Note: the PDK is modified. The flow below ran on IHP SG13G2 with a modified .lib file, in which the cells' delays, pin capacitances and power were randomly rescaled. The results are therefore not those of the original IHP SG13G2. The other PDK files (.lef, .gds, wire RC) are unchanged.

### src/rtl/io_pkg.sv
// Shared definitions for the processor I/O capture blocks: the default byte
// width and a helper that sizes FIFO occupancy counters.
package io_pkg;

  localparam int IO_DATA_W = 8;

  // The counter must hold every value from 0 up to DEPTH, so it needs one more bit than a pointer.
  function automatic int occ_width(input int depth);
    return $clog2(depth) + 1;
  endfunction

endpackage

### src/rtl/io_sync_fifo.sv
// Generic DEPTH x DATA_W synchronous FIFO with a registered head output.
// dout holds zero whenever the FIFO is empty.
module io_sync_fifo
  import io_pkg::*;
#(
  parameter int DATA_W = IO_DATA_W,
  parameter int DEPTH  = 4
) (
  input  logic                         clk,
  input  logic                         reset,
  input  logic                         push,
  input  logic                         pop,
  input  logic [DATA_W-1:0]            din,
  output logic [DATA_W-1:0]            dout,
  output logic                         full,
  output logic                         empty,
  output logic [occ_width(DEPTH)-1:0]  count
);

  localparam int PTR_W = $clog2(DEPTH);
  localparam int CNT_W = occ_width(DEPTH);
  localparam logic [PTR_W-1:0] PTR_ONE  = PTR_W'(1);
  localparam logic [CNT_W-1:0] CNT_ONE  = CNT_W'(1);
  localparam logic [CNT_W-1:0] CNT_FULL = CNT_W'(DEPTH);

  logic [DATA_W-1:0] mem [DEPTH];

  logic [PTR_W-1:0]  rd_ptr_q, rd_ptr_d;
  logic [PTR_W-1:0]  wr_ptr_q, wr_ptr_d;
  logic [CNT_W-1:0]  count_q, count_d;
  logic [DATA_W-1:0] head_q, head_d;
  logic              do_push, do_pop;

  assign full    = (count_q == CNT_FULL);
  assign empty   = (count_q == '0);
  assign do_pop  = pop & ~empty;
  assign do_push = push & (~full | do_pop);

  always_comb begin
    rd_ptr_d = rd_ptr_q;
    wr_ptr_d = wr_ptr_q;
    count_d  = count_q;
    head_d   = head_q;

    if (do_pop)  rd_ptr_d = rd_ptr_q + PTR_ONE;
    if (do_push) wr_ptr_d = wr_ptr_q + PTR_ONE;

    case ({do_push, do_pop})
      2'b10:   count_d = count_q + CNT_ONE;
      2'b01:   count_d = count_q - CNT_ONE;
      default: count_d = count_q;
    endcase

    // Look ahead to the next head entry; it may be the byte being written this cycle.
    if (count_d == '0)
      head_d = '0;
    else if (do_push && (wr_ptr_q == rd_ptr_d))
      head_d = din;
    else
      head_d = mem[rd_ptr_d];
  end

  always_ff @(posedge clk) begin
    if (do_push) mem[wr_ptr_q] <= din;
  end

  always_ff @(posedge clk) begin
    if (reset) begin
      rd_ptr_q <= '0;
      wr_ptr_q <= '0;
      count_q  <= '0;
      head_q   <= '0;
    end else begin
      rd_ptr_q <= rd_ptr_d;
      wr_ptr_q <= wr_ptr_d;
      count_q  <= count_d;
      head_q   <= head_d;
    end
  end

  assign dout  = head_q;
  assign count = count_q;

endmodule

### src/rtl/io_out_capture.sv
// Captures bytes written on the processor output port into a FIFO and streams
// them out over valid/ready. Optional drop counter: IO_CAPTURE_DROPCNT_EN.
module io_out_capture
  import io_pkg::*;
#(
  parameter int DATA_W   = IO_DATA_W,
  parameter int DEPTH    = 4,
  parameter int EDGE_CAP = 1
) (
  input  logic                         clk,
  input  logic                         reset,
  input  logic [DATA_W-1:0]            cpu_out,
  input  logic                         cpu_outen,
  output logic [DATA_W-1:0]            m_data,
  output logic                         m_valid,
  input  logic                         m_ready,
  output logic [occ_width(DEPTH)-1:0]  count,
  output logic                         ovf
`ifdef IO_CAPTURE_DROPCNT_EN
  ,
  output logic [7:0]                   drop_cnt
`endif
);

  logic outen_q, outen_d;
  logic ovf_q, ovf_d;
  logic cap, push, pop, drop;
  logic full, empty;

  generate
    if (EDGE_CAP != 0) begin : g_edge
      assign cap = cpu_outen & ~outen_q;
    end else begin : g_level
      assign cap = cpu_outen;
    end
  endgenerate

  assign pop  = m_valid & m_ready;
  assign push = cap & (~full | pop);
  // A capture that arrives while full with nothing leaving is lost.
  assign drop = cap & full & ~pop;

  always_comb begin
    outen_d = cpu_outen;
    ovf_d   = ovf_q | drop;
  end

  always_ff @(posedge clk) begin
    if (reset) begin
      outen_q <= 1'b0;
      ovf_q   <= 1'b0;
    end else begin
      outen_q <= outen_d;
      ovf_q   <= ovf_d;
    end
  end

  io_sync_fifo #(
    .DATA_W (DATA_W),
    .DEPTH  (DEPTH)
  ) u_fifo (
    .clk   (clk),
    .reset (reset),
    .push  (push),
    .pop   (pop),
    .din   (cpu_out),
    .dout  (m_data),
    .full  (full),
    .empty (empty),
    .count (count)
  );

  assign m_valid = ~empty;
  assign ovf     = ovf_q;

`ifdef IO_CAPTURE_DROPCNT_EN
  logic [7:0] drop_cnt_q, drop_cnt_d;

  always_comb begin
    drop_cnt_d = drop_cnt_q;
    if (drop && (drop_cnt_q != 8'hFF)) drop_cnt_d = drop_cnt_q + 8'd1;
  end

  always_ff @(posedge clk) begin
    if (reset) drop_cnt_q <= 8'd0;
    else       drop_cnt_q <= drop_cnt_d;
  end

  assign drop_cnt = drop_cnt_q;
`endif

endmodule
### config.mk
export PLATFORM = ihp-sg13g2
export DESIGN_NAME = io_out_capture
export DESIGN_NICKNAME = d
export VERILOG_FILES = /design/src/rtl/io_pkg.sv /design/src/rtl/io_sync_fifo.sv /design/src/rtl/io_out_capture.sv
export SDC_FILE = /design/constraint.sdc
export NUM_CORES = 1
export LEC_CHECK = 0
export BUFFER_PORTS_ARGS = -buffer_cell sg13g2_buf_2
export CAP_MARGIN = 40
export CORE_AREA = 20 20 127 130
export DETAILED_ROUTE_END_ITERATION = 12
export DIE_AREA = 0 0 147 150
export LIB_FILES = /design/modified/sg13g2_stdcell_typ_1p20V_25C.lib
export PLACE_DENSITY = 0.72
export SKIP_CTS_REPAIR_TIMING = 1
export SLEW_MARGIN = 25
export SYNTH_ARGS = -nofsm -noshare
export SYNTH_HDL_FRONTEND = slang
export SYNTH_HIERARCHICAL = 1
export SYNTH_SLANG_ARGS = --single-unit
### constraint.sdc
create_clock -name clk -period 2.3 [get_ports clk]
set_input_delay 0.115 -clock clk [delete_from_list [all_inputs] [get_ports clk]]
set_output_delay 0.115 -clock clk [all_outputs]
set_load 0.02 [all_outputs]
### ihp-sg13g2_excerpts/config.mk
# Some lines of ihp-sg13g2/config.mk
# The design's config.mk overrides what is set with ?=.
export DONT_USE_CELLS += \
sg13g2_lgcp_1 \
sg13g2_sighold \
sg13g2_slgcp_1 \
sg13g2_dfrbp_2
export IO_PLACER_V ?= Metal2
export IO_PLACER_H ?= Metal3
export CORE_MARGIN ?= 17.5
export PLACE_DENSITY ?= 0.65
export MIN_ROUTING_LAYER    ?= Metal2
export MAX_ROUTING_LAYER    ?= Metal5
### ihp-sg13g2_excerpts/tech.lef
# Some lines of ihp-sg13g2/lef/sg13g2_tech.lef
LAYER Metal1
  TYPE ROUTING ;
  DIRECTION HORIZONTAL ;
  PITCH 0.42 ;
  WIDTH 0.16 ;
END Metal1
LAYER Metal2
  TYPE ROUTING ;
  DIRECTION VERTICAL ;
  PITCH 0.48 ;
  WIDTH 0.20 ;
END Metal2
LAYER Metal3
  TYPE ROUTING ;
  DIRECTION HORIZONTAL ;
  PITCH 0.42 ;
  WIDTH 0.20 ;
END Metal3
LAYER Metal4
  TYPE ROUTING ;
  DIRECTION VERTICAL ;
  PITCH 0.48 ;
  WIDTH 0.20 ;
END Metal4
LAYER Metal5
  TYPE ROUTING ;
  DIRECTION HORIZONTAL ;
  PITCH 0.42 ;
  WIDTH 0.20 ;
END Metal5
# Some lines of ihp-sg13g2/lef/sg13g2_stdcell.lef
SITE CoreSite
  CLASS CORE ;
  SIZE 0.48 BY 3.78 ;
END CoreSite
### ihp-sg13g2_excerpts/setRC.tcl
# Some lines of ihp-sg13g2/setRC.tcl
# kohm/um and pF/um, for estimates until the routed wires are extracted.
set_layer_rc -layer Metal2 -resistance 2.53519E-03 -capacitance 1.69121E-04
set_layer_rc -layer Metal3 -resistance 1.54329E-03 -capacitance 1.82832E-04
set_layer_rc -layer Metal4 -resistance 6.31424E-04 -capacitance 1.66454E-04
set_layer_rc -layer Metal5 -resistance 6.84051E-04 -capacitance 8.57431E-05
set_wire_rc -signal -resistance 2.07259E-03 -capacitance 1.73072E-04
set_wire_rc -clock -resistance 2.48603E-03 -capacitance 1.44812E-04
### ihp-sg13g2_excerpts/modified/cells.lib
/* Modified .lib (not the original IHP SG13G2 values) */
/* Excerpt of the modified library that the flow read. Cells: for some kinds of gate, the type with
   the most total area after synthesis of the first run. It also covers part of the worst setup path
   after layout of the first run. Some of that path's arcs have their delay table, with only the
   index points near the path's slews and loads. Of an arc's conditions, only those that set its
   delay on the path are kept. Further tables are examples, with their first few index points only.
   Everything else is left out. */
/* /design/modified/sg13g2_stdcell_typ_1p20V_25C.lib (modified) */
library (sg13g2_stdcell_typ_1p20V_25C) {
  delay_model : table_lookup;
  capacitive_load_unit (1,pf);
  leakage_power_unit : "1pW";
  time_unit : "1ns";
  voltage_unit : "1V";
  nom_voltage : 1.2;
  power_lut_template (POWER_7x7ds1) {
    variable_1 : input_transition_time;
    variable_2 : total_output_net_capacitance;
  }
  lu_table_template (TIMING_DELAY_7x7ds1) {
    variable_1 : input_net_transition;
    variable_2 : total_output_net_capacitance;
  }
  power_lut_template (passive_POWER_7x1ds1) {
    variable_1 : input_transition_time;
  }
  cell (sg13g2_a221oi_1) {
    area : 14.5152;
    cell_leakage_power : 121.549;
    pin (Y) {
      direction : "output";
      function : "!((A1*A2)+(B1*B2)+C1)";
      max_capacitance : 0.3;
      timing () {
        related_pin : "A1";
        timing_sense : negative_unate;
        timing_type : combinational;
        cell_rise (TIMING_DELAY_7x7ds1) {
          index_1 ("0.0186, 0.0966");
          index_2 ("0.001, 0.0234");
          values ( \
            "0.0982468, 0.282762", \
            "0.124326, 0.310776" \
          );
        }
      }
    }
    pin (A1) {
      direction : "input";
      capacitance : 0.00302588;
      rise_capacitance : 0.00300008;
      fall_capacitance : 0.00305169;
    }
    pin (A2) {
      direction : "input";
      capacitance : 0.00306252;
      rise_capacitance : 0.00311178;
      fall_capacitance : 0.00301327;
    }
    pin (B1) {
      direction : "input";
      capacitance : 0.00298302;
      rise_capacitance : 0.00297453;
      fall_capacitance : 0.00299151;
    }
    pin (B2) {
      direction : "input";
      capacitance : 0.003081;
      rise_capacitance : 0.00314695;
      fall_capacitance : 0.00301506;
    }
    pin (C1) {
      direction : "input";
      capacitance : 0.00291302;
      rise_capacitance : 0.00299204;
      fall_capacitance : 0.002834;
    }
  }
  cell (sg13g2_and3_1) {
    area : 12.7008;
    cell_leakage_power : 86.5306;
    pin (X) {
      direction : "output";
      function : "(A*B*C)";
      max_capacitance : 0.3;
      timing () {
        related_pin : "A";
        timing_sense : positive_unate;
        timing_type : combinational;
        cell_rise (TIMING_DELAY_7x7ds1) {
          index_1 ("0.0186, 0.0966");
          index_2 ("0.001, 0.0234");
          values ( \
            "0.0934964, 0.172128", \
            "0.126568, 0.205731" \
          );
        }
      }
      internal_power () {
        related_pin : "C";
        rise_power (POWER_7x7ds1) {
          index_1 ("0.0186, 0.0966, 0.174");
          index_2 ("0.001, 0.0234, 0.039");
          values ( \
            "0.00686888, 0.00711457, 0.00712538", \
            "0.00672026, 0.00696728, 0.00697503", \
            "0.00669416, 0.00687528, 0.00691716" \
          );
        }
      }
    }
    pin (A) {
      direction : "input";
      capacitance : 0.00228215;
      rise_capacitance : 0.00227574;
      fall_capacitance : 0.00228855;
    }
    pin (B) {
      direction : "input";
      capacitance : 0.00226297;
      rise_capacitance : 0.00230088;
      fall_capacitance : 0.00222506;
    }
    pin (C) {
      direction : "input";
      capacitance : 0.00227023;
      rise_capacitance : 0.00231895;
      fall_capacitance : 0.00222151;
    }
  }
  cell (sg13g2_buf_1) {
    area : 7.2576;
    pin (X) {
      direction : "output";
      function : "A";
      max_capacitance : 0.3;
      timing () {
        related_pin : "A";
        timing_sense : positive_unate;
        timing_type : combinational;
        cell_rise (TIMING_DELAY_7x7ds1) {
          index_1 ("0.0186, 0.0966");
          index_2 ("0.001, 0.0234");
          values ( \
            "0.0770364, 0.178738", \
            "0.12861, 0.231303" \
          );
        }
      }
    }
    pin (A) {
      direction : "input";
      capacitance : 0.00224076;
      rise_capacitance : 0.0022698;
      fall_capacitance : 0.00221171;
    }
  }
  cell (sg13g2_buf_8) {
    area : 23.5872;
    cell_leakage_power : 588.787;
    pin (X) {
      direction : "output";
      function : "A";
      max_capacitance : 2.4;
    }
    pin (A) {
      direction : "input";
      capacitance : 0.00848012;
      rise_capacitance : 0.00862176;
      fall_capacitance : 0.00833849;
    }
  }
  cell (sg13g2_dfrbpq_1) {
    area : 48.9888;
    cell_leakage_power : 260.363;
    pin (Q) {
      direction : "output";
      function : "IQ";
      max_capacitance : 0.3;
      timing () {
        related_pin : "CLK";
        timing_sense : non_unate;
        timing_type : rising_edge;
        cell_fall (TIMING_DELAY_7x7ds1) {
          index_1 ("0.0186, 0.0966");
          index_2 ("0.001, 0.0234, 0.039");
          values ( \
            "0.191313, 0.259306, 0.302226", \
            "0.237949, 0.306098, 0.349188" \
          );
        }
      }
    }
    pin (CLK) {
      direction : "input";
      capacitance : 0.00271429;
      rise_capacitance : 0.00290996;
      fall_capacitance : 0.002486;
      internal_power () {
        rise_power (passive_POWER_7x1ds1) {
          index_1 ("0.0186, 0.0966");
          values ( \
            "0.00762229, 0.00735574" \
          );
        }
      }
    }
    pin (D) {
      direction : "input";
      capacitance : 0.00139123;
      rise_capacitance : 0.00138134;
      fall_capacitance : 0.00140113;
    }
    pin (RESET_B) {
      direction : "input";
      capacitance : 0.00498493;
      rise_capacitance : 0.00499466;
      fall_capacitance : 0.00497681;
    }
    ff (IQ,IQN) {
      clear : "RESET_B'";
      clocked_on : "CLK";
      next_state : "D";
    }
  }
  cell (sg13g2_inv_1) {
    area : 5.4432;
    cell_leakage_power : 45.3623;
    pin (Y) {
      direction : "output";
      function : "!(A)";
      max_capacitance : 0.3;
    }
    pin (A) {
      direction : "input";
      capacitance : 0.00272408;
      rise_capacitance : 0.00277324;
      fall_capacitance : 0.00267492;
    }
  }
  cell (sg13g2_inv_4) {
    area : 10.8864;
    pin (Y) {
      direction : "output";
      function : "!(A)";
      max_capacitance : 1.2;
      timing () {
        related_pin : "A";
        timing_sense : negative_unate;
        timing_type : combinational;
        cell_rise (TIMING_DELAY_7x7ds1) {
          index_1 ("0.0966, 0.174");
          index_2 ("0.001, 0.0936, 0.156");
          values ( \
            "0.0441137, 0.18009, 0.244112", \
            "0.0539187, 0.227683, 0.2994" \
          );
        }
      }
    }
    pin (A) {
      direction : "input";
      capacitance : 0.01066;
      rise_capacitance : 0.0108512;
      fall_capacitance : 0.0104688;
    }
  }
  cell (sg13g2_mux2_1) {
    area : 18.144;
    cell_leakage_power : 192.144;
    pin (X) {
      direction : "output";
      function : "(!S*A0)+(S*A1)";
      max_capacitance : 0.3;
      timing () {
        related_pin : "S";
        timing_sense : negative_unate;
        timing_type : combinational;
        when : "(A0 * !A1)";
        cell_rise (TIMING_DELAY_7x7ds1) {
          index_1 ("0.0186, 0.0966");
          index_2 ("0.001, 0.0234");
          values ( \
            "0.112095, 0.17926", \
            "0.144397, 0.211663" \
          );
        }
      }
      internal_power () {
        related_pin : "S";
        rise_power (POWER_7x7ds1) {
          index_1 ("0.0186, 0.0966, 0.174");
          index_2 ("0.001, 0.0234, 0.039");
          values ( \
            "0.0087137, 0.00907908, 0.00910548", \
            "0.00862601, 0.00897286, 0.00902892", \
            "0.00859606, 0.00887494, 0.00893408" \
          );
        }
      }
    }
    pin (A0) {
      direction : "input";
      capacitance : 0.00225225;
      rise_capacitance : 0.00228664;
      fall_capacitance : 0.00221784;
    }
    pin (A1) {
      direction : "input";
      capacitance : 0.00233653;
      rise_capacitance : 0.00237079;
      fall_capacitance : 0.00230228;
    }
    pin (S) {
      direction : "input";
      capacitance : 0.00409075;
      rise_capacitance : 0.00412824;
      fall_capacitance : 0.00405326;
    }
  }
  cell (sg13g2_nand2b_2) {
    area : 14.5152;
    pin (Y) {
      direction : "output";
      function : "!(!A_N*B)";
      max_capacitance : 0.6;
      timing () {
        related_pin : "A_N";
        timing_sense : positive_unate;
        timing_type : combinational;
        cell_rise (TIMING_DELAY_7x7ds1) {
          index_1 ("0.0186, 0.0966, 0.174");
          index_2 ("0.001, 0.0468");
          values ( \
            "0.0923445, 0.185273", \
            "0.145947, 0.23973", \
            "0.182161, 0.277484" \
          );
        }
      }
    }
    pin (A_N) {
      direction : "input";
      capacitance : 0.00164976;
      rise_capacitance : 0.00167407;
      fall_capacitance : 0.00162546;
    }
    pin (B) {
      direction : "input";
      capacitance : 0.00421174;
      rise_capacitance : 0.00428129;
      fall_capacitance : 0.0041422;
    }
  }
  cell (sg13g2_nand4_1) {
    area : 10.8864;
    cell_leakage_power : 76.9203;
    pin (Y) {
      direction : "output";
      function : "!(A*B*C*D)";
      max_capacitance : 0.3;
    }
    pin (A) {
      direction : "input";
      capacitance : 0.00215327;
      rise_capacitance : 0.00217685;
      fall_capacitance : 0.00212969;
    }
    pin (B) {
      direction : "input";
      capacitance : 0.00225775;
      rise_capacitance : 0.00233023;
      fall_capacitance : 0.00218527;
    }
    pin (C) {
      direction : "input";
      capacitance : 0.0022718;
      rise_capacitance : 0.00235381;
      fall_capacitance : 0.00218979;
    }
    pin (D) {
      direction : "input";
      capacitance : 0.00224951;
      rise_capacitance : 0.00234095;
      fall_capacitance : 0.00215806;
    }
  }
  cell (sg13g2_nor2_1) {
    area : 7.2576;
    cell_leakage_power : 56.388;
    pin (Y) {
      direction : "output";
      function : "!(A+B)";
      max_capacitance : 0.3;
    }
    pin (A) {
      direction : "input";
      capacitance : 0.00237173;
      rise_capacitance : 0.0023495;
      fall_capacitance : 0.00239396;
    }
    pin (B) {
      direction : "input";
      capacitance : 0.00227687;
      rise_capacitance : 0.00233436;
      fall_capacitance : 0.00221937;
    }
  }
  cell (sg13g2_nor3_2) {
    area : 16.3296;
    pin (Y) {
      direction : "output";
      function : "!(A+B+C)";
      max_capacitance : 0.6;
      timing () {
        related_pin : "B";
        timing_sense : negative_unate;
        timing_type : combinational;
        cell_fall (TIMING_DELAY_7x7ds1) {
          index_1 ("0.0186, 0.0966");
          index_2 ("0.001, 0.0468");
          values ( \
            "0.0265161, 0.0806186", \
            "0.0540727, 0.128427" \
          );
        }
      }
    }
    pin (A) {
      direction : "input";
      capacitance : 0.00449256;
      rise_capacitance : 0.00444125;
      fall_capacitance : 0.00454387;
    }
    pin (B) {
      direction : "input";
      capacitance : 0.0044864;
      rise_capacitance : 0.00448512;
      fall_capacitance : 0.00448768;
    }
    pin (C) {
      direction : "input";
      capacitance : 0.00434604;
      rise_capacitance : 0.00447966;
      fall_capacitance : 0.00421242;
    }
  }
  cell (sg13g2_o21ai_1) {
    area : 9.072;
    cell_leakage_power : 125.374;
    pin (Y) {
      direction : "output";
      function : "!((A1+A2)*B1)";
      max_capacitance : 0.3;
      timing () {
        related_pin : "A1";
        timing_sense : negative_unate;
        timing_type : combinational;
        cell_rise (TIMING_DELAY_7x7ds1) {
          index_1 ("0.0966, 0.174");
          index_2 ("0.001, 0.0234");
          values ( \
            "0.16686, 0.448056", \
            "0.199297, 0.496589" \
          );
        }
      }
    }
    pin (A1) {
      direction : "input";
      capacitance : 0.00262981;
      rise_capacitance : 0.00270206;
      fall_capacitance : 0.00255756;
    }
    pin (A2) {
      direction : "input";
      capacitance : 0.00260567;
      rise_capacitance : 0.00275148;
      fall_capacitance : 0.00245985;
    }
    pin (B1) {
      direction : "input";
      capacitance : 0.00250351;
      rise_capacitance : 0.0025737;
      fall_capacitance : 0.00243332;
    }
  }
  cell (sg13g2_or2_1) {
    area : 9.072;
    cell_leakage_power : 57.4475;
    pin (X) {
      direction : "output";
      function : "(A+B)";
      max_capacitance : 0.3;
    }
    pin (A) {
      direction : "input";
      capacitance : 0.00182687;
      rise_capacitance : 0.00181988;
      fall_capacitance : 0.00183386;
    }
    pin (B) {
      direction : "input";
      capacitance : 0.00169987;
      rise_capacitance : 0.00173823;
      fall_capacitance : 0.0016615;
    }
  }
  cell (sg13g2_or3_1) {
    area : 12.7008;
    pin (X) {
      direction : "output";
      function : "(A+B+C)";
      max_capacitance : 0.3;
      timing () {
        related_pin : "B";
        timing_sense : positive_unate;
        timing_type : combinational;
        cell_fall (TIMING_DELAY_7x7ds1) {
          index_1 ("0.0186, 0.0966");
          index_2 ("0.001, 0.0234, 0.039");
          values ( \
            "0.163977, 0.25996, 0.308394", \
            "0.200028, 0.296355, 0.345311" \
          );
        }
      }
    }
    pin (A) {
      direction : "input";
      capacitance : 0.00191973;
      rise_capacitance : 0.00192756;
      fall_capacitance : 0.00191191;
    }
    pin (B) {
      direction : "input";
      capacitance : 0.00187045;
      rise_capacitance : 0.00189764;
      fall_capacitance : 0.00184325;
    }
    pin (C) {
      direction : "input";
      capacitance : 0.00177828;
      rise_capacitance : 0.00184955;
      fall_capacitance : 0.00170702;
    }
  }
  cell (sg13g2_tiehi) {
    area : 7.2576;
    cell_leakage_power : 31.9364;
    pin (L_HI) {
      direction : "output";
      function : "1";
    }
  }
  cell (sg13g2_xnor2_1) {
    area : 14.5152;
    cell_leakage_power : 151.918;
    pin (Y) {
      direction : "output";
      function : "!(A^B)";
      max_capacitance : 0.3;
      timing () {
        related_pin : "A";
        timing_sense : non_unate;
        timing_type : combinational;
        cell_rise (TIMING_DELAY_7x7ds1) {
          index_1 ("0.0186, 0.0966, 0.174");
          index_2 ("0.001, 0.0234, 0.039");
          values ( \
            "0.0592917, 0.203192, 0.301218", \
            "0.0893122, 0.238255, 0.336678", \
            "0.107961, 0.26854, 0.367813" \
          );
        }
      }
    }
    pin (A) {
      direction : "input";
      capacitance : 0.00449743;
      rise_capacitance : 0.00452398;
      fall_capacitance : 0.00447088;
    }
    pin (B) {
      direction : "input";
      capacitance : 0.00407065;
      rise_capacitance : 0.00408769;
      fall_capacitance : 0.00405361;
    }
  }
}
The following results are with the modified .lib, not the original.
; The excerpt's cells in the synthesized netlist of the first run
[synth_cell_usage]
columns = cell_type, n, area_um2
row1 = dfrbpq_1, 49, 2400.5
row2 = mux2_1, 40, 725.8
row3 = and3_1, 16, 203.2
row4 = o21ai_1, 21, 190.5
row5 = nand4_1, 17, 185.1
row6 = a221oi_1, 10, 145.2
row7 = nor2_1, 19, 137.9
row8 = buf_8, 3, 70.8
row9 = buf_1, 9, 65.3
row10 = inv_1, 12, 65.3
row11 = nor3_2, 3, 49.0
row12 = xnor2_1, 3, 43.5
row13 = or2_1, 4, 36.3
row14 = nand2b_2, 1, 14.5
row15 = tiehi, 2, 14.5
row16 = or3_1, 1, 12.7
row17 = inv_4, 1, 10.9
row18 = types not in the excerpt (14), 64, 596.8
row19 = total, 275, 4967.7

; Cell delays on the worst setup path of the routed design of the first run
; Loads are pin plus wire capacitance. Wire resistance can move a delay away from a plain table lookup.
[layout_path_start]
kind = register -> register
launch_clock_arrival_ns = 0.3871
[layout_arcs]
columns = cell_type, arc, edges, wire_delay_in_ns, in_slew_ns, load_pF, cell_delay_ns
row1 = dfrbpq_1, CLK to Q, rise to fall, 0.0000, 0.0790, 0.0070, 0.2455
row2 = or3_1, B to X, fall to fall, 0.0001, 0.0378, 0.0166, 0.2397
row3 = inv_4, A to Y, fall to rise, 0.0002, 0.0970, 0.0364, 0.0958
row4 = nand2b_2, A_N to Y, rise to rise, 0.0002, 0.0795, 0.0164, 0.1655
row5 = inv_2, A to Y, rise to fall, 0.0002, 0.0685, 0.0300, 0.1050
row6 = nand2b_1, A_N to Y, fall to fall, 0.0004, 0.0872, 0.0087, 0.1690
row7 = o21ai_1, A1 to Y, fall to rise, 0.0001, 0.1106, 0.0066, 0.2434
row8 = buf_2, A to X, rise to rise, 0.0001, 0.1818, 0.0171, 0.2250
row9 = buf_1, A to X, rise to rise, 0.0001, 0.0780, 0.0062, 0.1399
row10 = nor3_2, B to Y, rise to fall, 0.0001, 0.0558, 0.0092, 0.0510
row11 = buf_8, A to X, fall to fall, 0.0001, 0.0481, 0.0571, 0.1499
row12 = mux2_1, S to X, fall to rise, 0.0005, 0.0563, 0.0051, 0.1400
[layout_capture]
arrival_ns = 2.3587
required_time_ns = 2.5461
setup_slack_ns = 0.1874

The following results are with the modified .lib, not the original.
==> results of run 1 <==
==> cells in the mapped netlist, drive strengths merged <==
cell / instances
or2: 4
a22oi: 3
nand4: 17
mux2: 40
or3: 1
nand2: 12
a21oi: 14
nand3: 1
a221oi: 10
nand2b: 5
buf: 15
xnor2: 3
o21ai: 21
a21o: 1
tiehi: 2
nor2: 21
nor2b: 11
nor3: 5
xor2: 1
and2: 1
dfrbpq: 49
inv: 13
and3: 16
nor4: 9
==> area by class of cell <==
cell class              instances  area, um2
repair buffers                 65        651
tie cells                      49        356
multi-input cells             196       2320
flip-flops and latches         49       2400
fillers                       656       5300
clock inverters                 7       38.1
clock buffers                   9        131
inverters                      13       79.8
==> worst max path at each step <==
stage	endpoint
global route	u_fifo/mem[2][1]$_DFFE_PP_
floorplan	u_fifo/mem[3][0]$_DFFE_PP_
detailed placement	u_fifo/dout[4]$_SDFF_PP0_
CTS	u_fifo/dout[4]$_SDFF_PP0_
global placement	u_fifo/dout[2]$_SDFF_PP0_
finish	u_fifo/mem[2][1]$_DFFE_PP_
==> cells by family after synthesis <==
kind of cell / count (synthesis) / share of synthesized area (%)
AOI/OAI and AO/OA: 49 / 10.2
xor gates and xnor gates: 4 / 1.17
buffers and inverters: 28 / 4.82
DFF: 49 / 48.3
muxes: 40 / 14.6
other: 2 / 0.292
and+or+nand+nor: 103 / 20.6
==> per-layer routing <==
metal,share of wire [%],up-vias
Metal1,-,1210
Metal2,49,1080
Metal3,46,67
Metal4,5.1,3
Metal5,0.29,-
==> critical path, delay by kind of cell, from the launching register on <==
kind	cells	cell delay, ps
multiplexers	1	140
flip-flops	1	250
AND/OR/NAND/NOR	4	630
buffers and inverters	5	720
AO/OA/AOI/OAI	1	240
==> where the power goes <==
group	internal, uW	switching (uW)
logic	206	206
clock network	136	186
registers	985	74.4
total	1330	466
==> state kept, by name, summed over array words and instances (netlist names) <==
| name | cells |
|---|---|
| outen_q | 1 |
| ovf | 1 |
| u_fifo/count | 3 |
| u_fifo/dout | 8 |
| u_fifo/mem | 32 |
| u_fifo/rd_ptr_q | 2 |
| u_fifo/wr_ptr_q | 2 |
==> metrics by stage <==
| stage | cells | setup WS (ps) | TNS [ps] | utilization, % |
|---|---|---|---|---|
| after CTS | 372 | 33.4 | 0 | 50.7 |
| final | 388 | 187 | 0 | 53.0 |
| after floorplan | 322 | 57.0 | 0 | - |
| after detailed placement | 356 | 83.3 | 0 | 49.2 |
| after global routing | 388 | -13.7 | -17.4 | 53.0 |
| after global placement | 356 | 228 | 0 | 49.2 |
==> results.sh, run 1 <==
export IMPL_status="finished clean"
export IMPL_syn_inst=275
export IMPL_detail_route_wl_per_cell_um=24.5
export IMPL_clockBufferDepth=2
export IMPL_grt_pass1_vias=2412
export IMPL_layout_nets=395
export IMPL_avgSynthCellArea_um2=18.1
export IMPL_cap_viol_max_count=0
export IMPL_timing_final_hold_violations=0
export IMPL_post_route_period_util_pct=91.9
export IMPL_taps=0
export IMPL_cp_slowest_cell="dfrbpq_1"
export IMPL_netlist_cell_type_count=31
export IMPL_hold_path_class="in -> reg"
export IMPL_critPathMaxFanout=8
export IMPL_placed_cell_area_um2=5550
export IMPL_routabilityCongestion=0.478
export IMPL_grt_max_degree=9
export IMPL_crit_arrival_ps=2360
export IMPL_first_pass_iters=4
export IMPL_grtUsageTotal_pct=6.13
export IMPL_insertion_delay_ps=390
export IMPL_clk_pin_slew_ps=80
export IMPL_crit_path_cell_trace="or3_1 -> inv_4 -> nand2b_2 -> inv_2 -> nand2b_1 -> o21ai_1 -> buf_2 -> buf_1 -> nor3_2 -> buf_8 -> mux2_1"
export IMPL_worst_slew_pin_transition_ps=321
export IMPL_ioPinCount=25
export IMPL_yosysTopAreaCellShare_pct=48.3
export IMPL_n_antenna_cell=0
export IMPL_p_leak_uw=0.206
export IMPL_grt_pass1_wl_um=15000
export IMPL_overflow=0
export IMPL_top_usage_layer="Metal2"
export IMPL_period_minus_slack_ps=2110
export IMPL_first_iter_violations=129
export IMPL_r2r_end="u_fifo/mem[2][1]$_DFFE_PP_"
export IMPL_vdd_ir_drop_max_v=0.00339
export IMPL_area_growth_pct=20.3
export IMPL_cp_start_kind="flop"
export IMPL_yosys_top_cells_area="dfrbpq_1, mux2_1, and3_1, o21ai_1, nand4_1"
export IMPL_cts_made_buffers=9
export IMPL_slew_headroom_pct=87.2
export IMPL_grt_use_metal4_pct=0
export IMPL_critPathMaxStageDelay_ps=250
export IMPL_vias=2360
export IMPL_antenna_found_initial=0
export IMPL_cts_root_buffer="buf_4"
export IMPL_final_cell_mix="dfrbpq_1, tiehi, mux2_1, buf_2, buf_1"
export IMPL_seq_area_frac_synth_pct=48.3
export IMPL_grtUsagemetal2_pct=15.1
export IMPL_required_ps=2550
export IMPL_tritoncts="built"
export IMPL_drive_gt1_share_pct=13.7
export IMPL_rr_startpoint="u_fifo/count[0]$_SDFF_PP0_"
export IMPL_die_h_um=150
export IMPL_hold_path_startpoint="reset"
export IMPL_port_buffer_count=24
export IMPL_startpoint="u_fifo/count[0]$_SDFF_PP0_"
export IMPL_yosys_area_top_type="dfrbpq_1"
export IMPL_rows=28
export IMPL_timing_hold_ws_ps=62.0
export IMPL_vias_per_cell=6.08
export IMPL_hold_end="u_fifo/count[2]$_SDFF_PP0_"
export IMPL_die_area_um2=22100
export IMPL_route_metal3_wl_um=4350
export IMPL_worstSetupPathType="reg -> reg"
export IMPL_totalPowerFinal_uw=1790
export IMPL_die_x_um=147
export IMPL_ant_nets=0
export IMPL_synth_area_um2=4970
export IMPL_wl_um=9510
export IMPL_fp_coreArea_um2=11300
export IMPL_clock_sinks=49
export IMPL_metal2Wirelength_um=4650
export IMPL_htree_num_levels=3
export IMPL_drc_errors=0
export IMPL_drv_fanout=0
export IMPL_start_util_pct=44.0
export IMPL_holdPathStages=4
export IMPL_powerDensity_nw_per_um2=300
export IMPL_ys_warn_count=4
export IMPL_ys_ff_latch=49
export IMPL_design_area_um2=5980
export IMPL_grt_util_metal3_pct=10.1
export IMPL_fmax_mhz=473
export IMPL_rrSetupSlack_ps=190
export IMPL_timing_final_max_slew_violations=0
export IMPL_routed_wl_metal4_um=486
export IMPL_fin_skew_ps=8.78
export IMPL_cp_end_kind="flop"
export IMPL_hpwl_um=7310
export IMPL_setup_violations=0
export IMPL_r2r_cells=11
No activity file was read; power rests on OpenSTA's default activity.
==> run 2: changes to the inputs <==
- PLACE_DENSITY: 0.72 -> 0.75
- clock period: 2.3 -> 2.7 ns (I/O delays scaled with it)
The following results are with the modified .lib, not the original.
==> run 2 against run 1 <==
Against the previous run: maximum frequency fell by 15%; flip-flop and latch count did not move; final cell count fell by 2.6%; sequential power fell by 14%; setup slack improved by 34 ps; first-iteration DRC count rose by 19%; combinational power fell by 19%; routed wire length fell by 5.5%; critical endpoint is now u_fifo/dout[4]$_SDFF_PP0_; core utilization fell by 1.2 points; power fell by 16%; global-route usage fell by 0.34 points.
==> results.sh, run 2 (synthesis gave the netlist of run 1 again) <==
export IMPL_status="finished clean"
export IMPL_taps=0
export IMPL_ioPinCount=25
export IMPL_setup_violations=0
export IMPL_grt_pass1_wl_um=14300
export IMPL_period_minus_slack_ps=2480
export IMPL_timing_final_max_slew_violations=0
export IMPL_timing_final_hold_violations=0
export IMPL_rsz0062_at_grt="false"
export IMPL_cts_made_buffers=9
export IMPL_p_leak_uw=0.208
export IMPL_drv_fanout=0
export IMPL_overflow=0
export IMPL_worst_slew_pin_transition_ps=397
export IMPL_fmax_mhz=403
export IMPL_clockBufferDepth=2
export IMPL_drive_gt1_share_pct=11.1
export IMPL_vias=2315
export IMPL_hold_path_class="in -> reg"
export IMPL_insertion_delay_ps=400
export IMPL_r2r_cells=11
export IMPL_port_buffer_count=24
export IMPL_first_pass_iters=5
export IMPL_powerDensity_nw_per_um2=259
export IMPL_clk_pin_slew_ps=80
export IMPL_ant_nets=0
export IMPL_slew_headroom_pct=84.2
export IMPL_critPathCapture="u_fifo/dout[4]$_SDFF_PP0_"
export IMPL_largest_reg_flops=32
export IMPL_die_x_um=147
export IMPL_start_util_pct=44.0
export IMPL_rrSetupSlack_ps=220
export IMPL_cp_start_kind="flop"
export IMPL_layout_nets=385
export IMPL_required_ps=2910
export IMPL_routabilityCongestion=0.474
export IMPL_crit_arrival_ps=2680
export IMPL_timing_hold_ws_ps=58.5
export IMPL_final_cell_mix="dfrbpq_1, tiehi, mux2_1, buf_2"
export IMPL_clock_sinks=49
export IMPL_tritoncts="built"
export IMPL_cts_root_buffer="buf_4"
export IMPL_r2r_end="u_fifo/dout[4]$_SDFF_PP0_"
export IMPL_cap_viol_max_count=0
export IMPL_num_fill_cells=665
export IMPL_fin_skew_ps=6.90
export IMPL_metal2Wirelength_um=4370
export IMPL_cp_end_kind="flop"
export IMPL_area_growth_pct=17.6
export IMPL_n_antenna_cell=0
export IMPL_first_iter_violations=154
export IMPL_tns_ps=0
export IMPL_grt_pass1_vias=2321
export IMPL_vdd_ir_drop_max_v=0.00363
export IMPL_fp_coreArea_um2=11300
export IMPL_post_route_period_util_pct=91.8
export IMPL_startpoint="u_fifo/count[2]$_SDFF_PP0_"
export IMPL_vias_per_cell=6.12
export IMPL_die_h_um=150
export IMPL_hpwl_um=6940
export IMPL_grt_max_degree=9
export IMPL_detail_route_wl_per_cell_um=23.8
export IMPL_antenna_found_initial=0
export IMPL_worstSetupPathType="reg -> reg"
export IMPL_htree_num_levels=3
export IMPL_top_register="u_fifo/mem"
export IMPL_grtUsageTotal_pct=5.79
export IMPL_rows=28
export IMPL_wl_um=8980
export IMPL_die_area_um2=22100
export IMPL_drc_errors=0
export IMPL_route_metal3_wl_um=4120
export IMPL_critPathMaxFanout=8
export IMPL_rr_startpoint="u_fifo/count[2]$_SDFF_PP0_"
export IMPL_routed_wl_metal4_um=457
-- run 2: cell types whose count changed in the layout (fill, tap and decap cells not counted) --
cell     previous run  this run
a21o_1              0         1
a21o_2              1         0
buf_1              26        21
buf_2              27        25
buf_8               3         0
inv_1              17        19
inv_2               2         0
nand2_1            10        11
nand2_2             2         1
or2_1               2         4
or2_2               2         0
-- run 2: per-layer routing --
metal	up-vias	track usage (%)	share of wire, %
Metal1	1191	-	-
Metal2	1034	14.8	49
Metal3	86	9.11	46
Metal4	4	0	5.1
Metal5	-	0	0.33
-- run 2: through the flow --
| step | instances | cell area [um2] | setup WS [ps] | util [%] | power [uW] |
|---|---|---|---|---|---|
| floorplan | 322 | 5310 | 457 | - | 1140 |
| global placement | 353 | 5520 | 445 | 49.0 | 1230 |
| detailed placement | 353 | 5520 | 332 | 49.0 | 1250 |
| CTS | 369 | 5690 | 279 | 50.5 | 1520 |
| global route | 378 | 5840 | 37.6 | 51.8 | 1600 |
| finish | 378 | 5840 | 221 | 51.8 | 1510 |
-- run 2: how the worst min path moves through the flow --
stage / startpoint / endpoint / slack, ps / cells after the start
5_1_grt: reset / u_fifo/count[2]$_SDFF_PP0_ / 40 / 4
6_report: reset / u_fifo/count[2]$_SDFF_PP0_ / 60 / 4
3_3_place_gp: ovf$_SDFF_PP0_ / ovf$_SDFF_PP0_ / 350 / 2
4_1_cts: cpu_outen / outen_q$_SDFF_PP0_ / -70 / 2
3_5_place_dp: ovf$_SDFF_PP0_ / ovf$_SDFF_PP0_ / 350 / 2
2_1_floorplan: reset / ovf$_SDFF_PP0_ / 190 / 1
-- run 2: report_power, final --
group          switching [uW]  internal (uW)
combinational             166            167
clock                     156            116
sequential               68.4            839
total                     391           1120
-- run 2: worst max-delay path: stages (launching register included) --
cell,delay (ps)
dfrbpq_1,330
or3_1,210
inv_4,70
nand2b_2,160
inv_1,160
buf_1,230
buf_1,280
buf_1,290
nand4_1,180
o21ai_1,130
nor4_1,80
a221oi_1,180
-- run 2: cell type report --
class / instances / area (um2) / share of cell area (%)
Clock buffer: 9 / 131 / 2.24
Tie cell: 49 / 356 / 6.09
Multi-Input combinational cell: 196 / 2310 / 39.6
Clock inverter: 7 / 38.1 / 0.652
Inverter: 13 / 76.2 / 1.30
Timing Repair Buffer: 55 / 526 / 9.01
Sequential cell: 49 / 2400 / 41.1
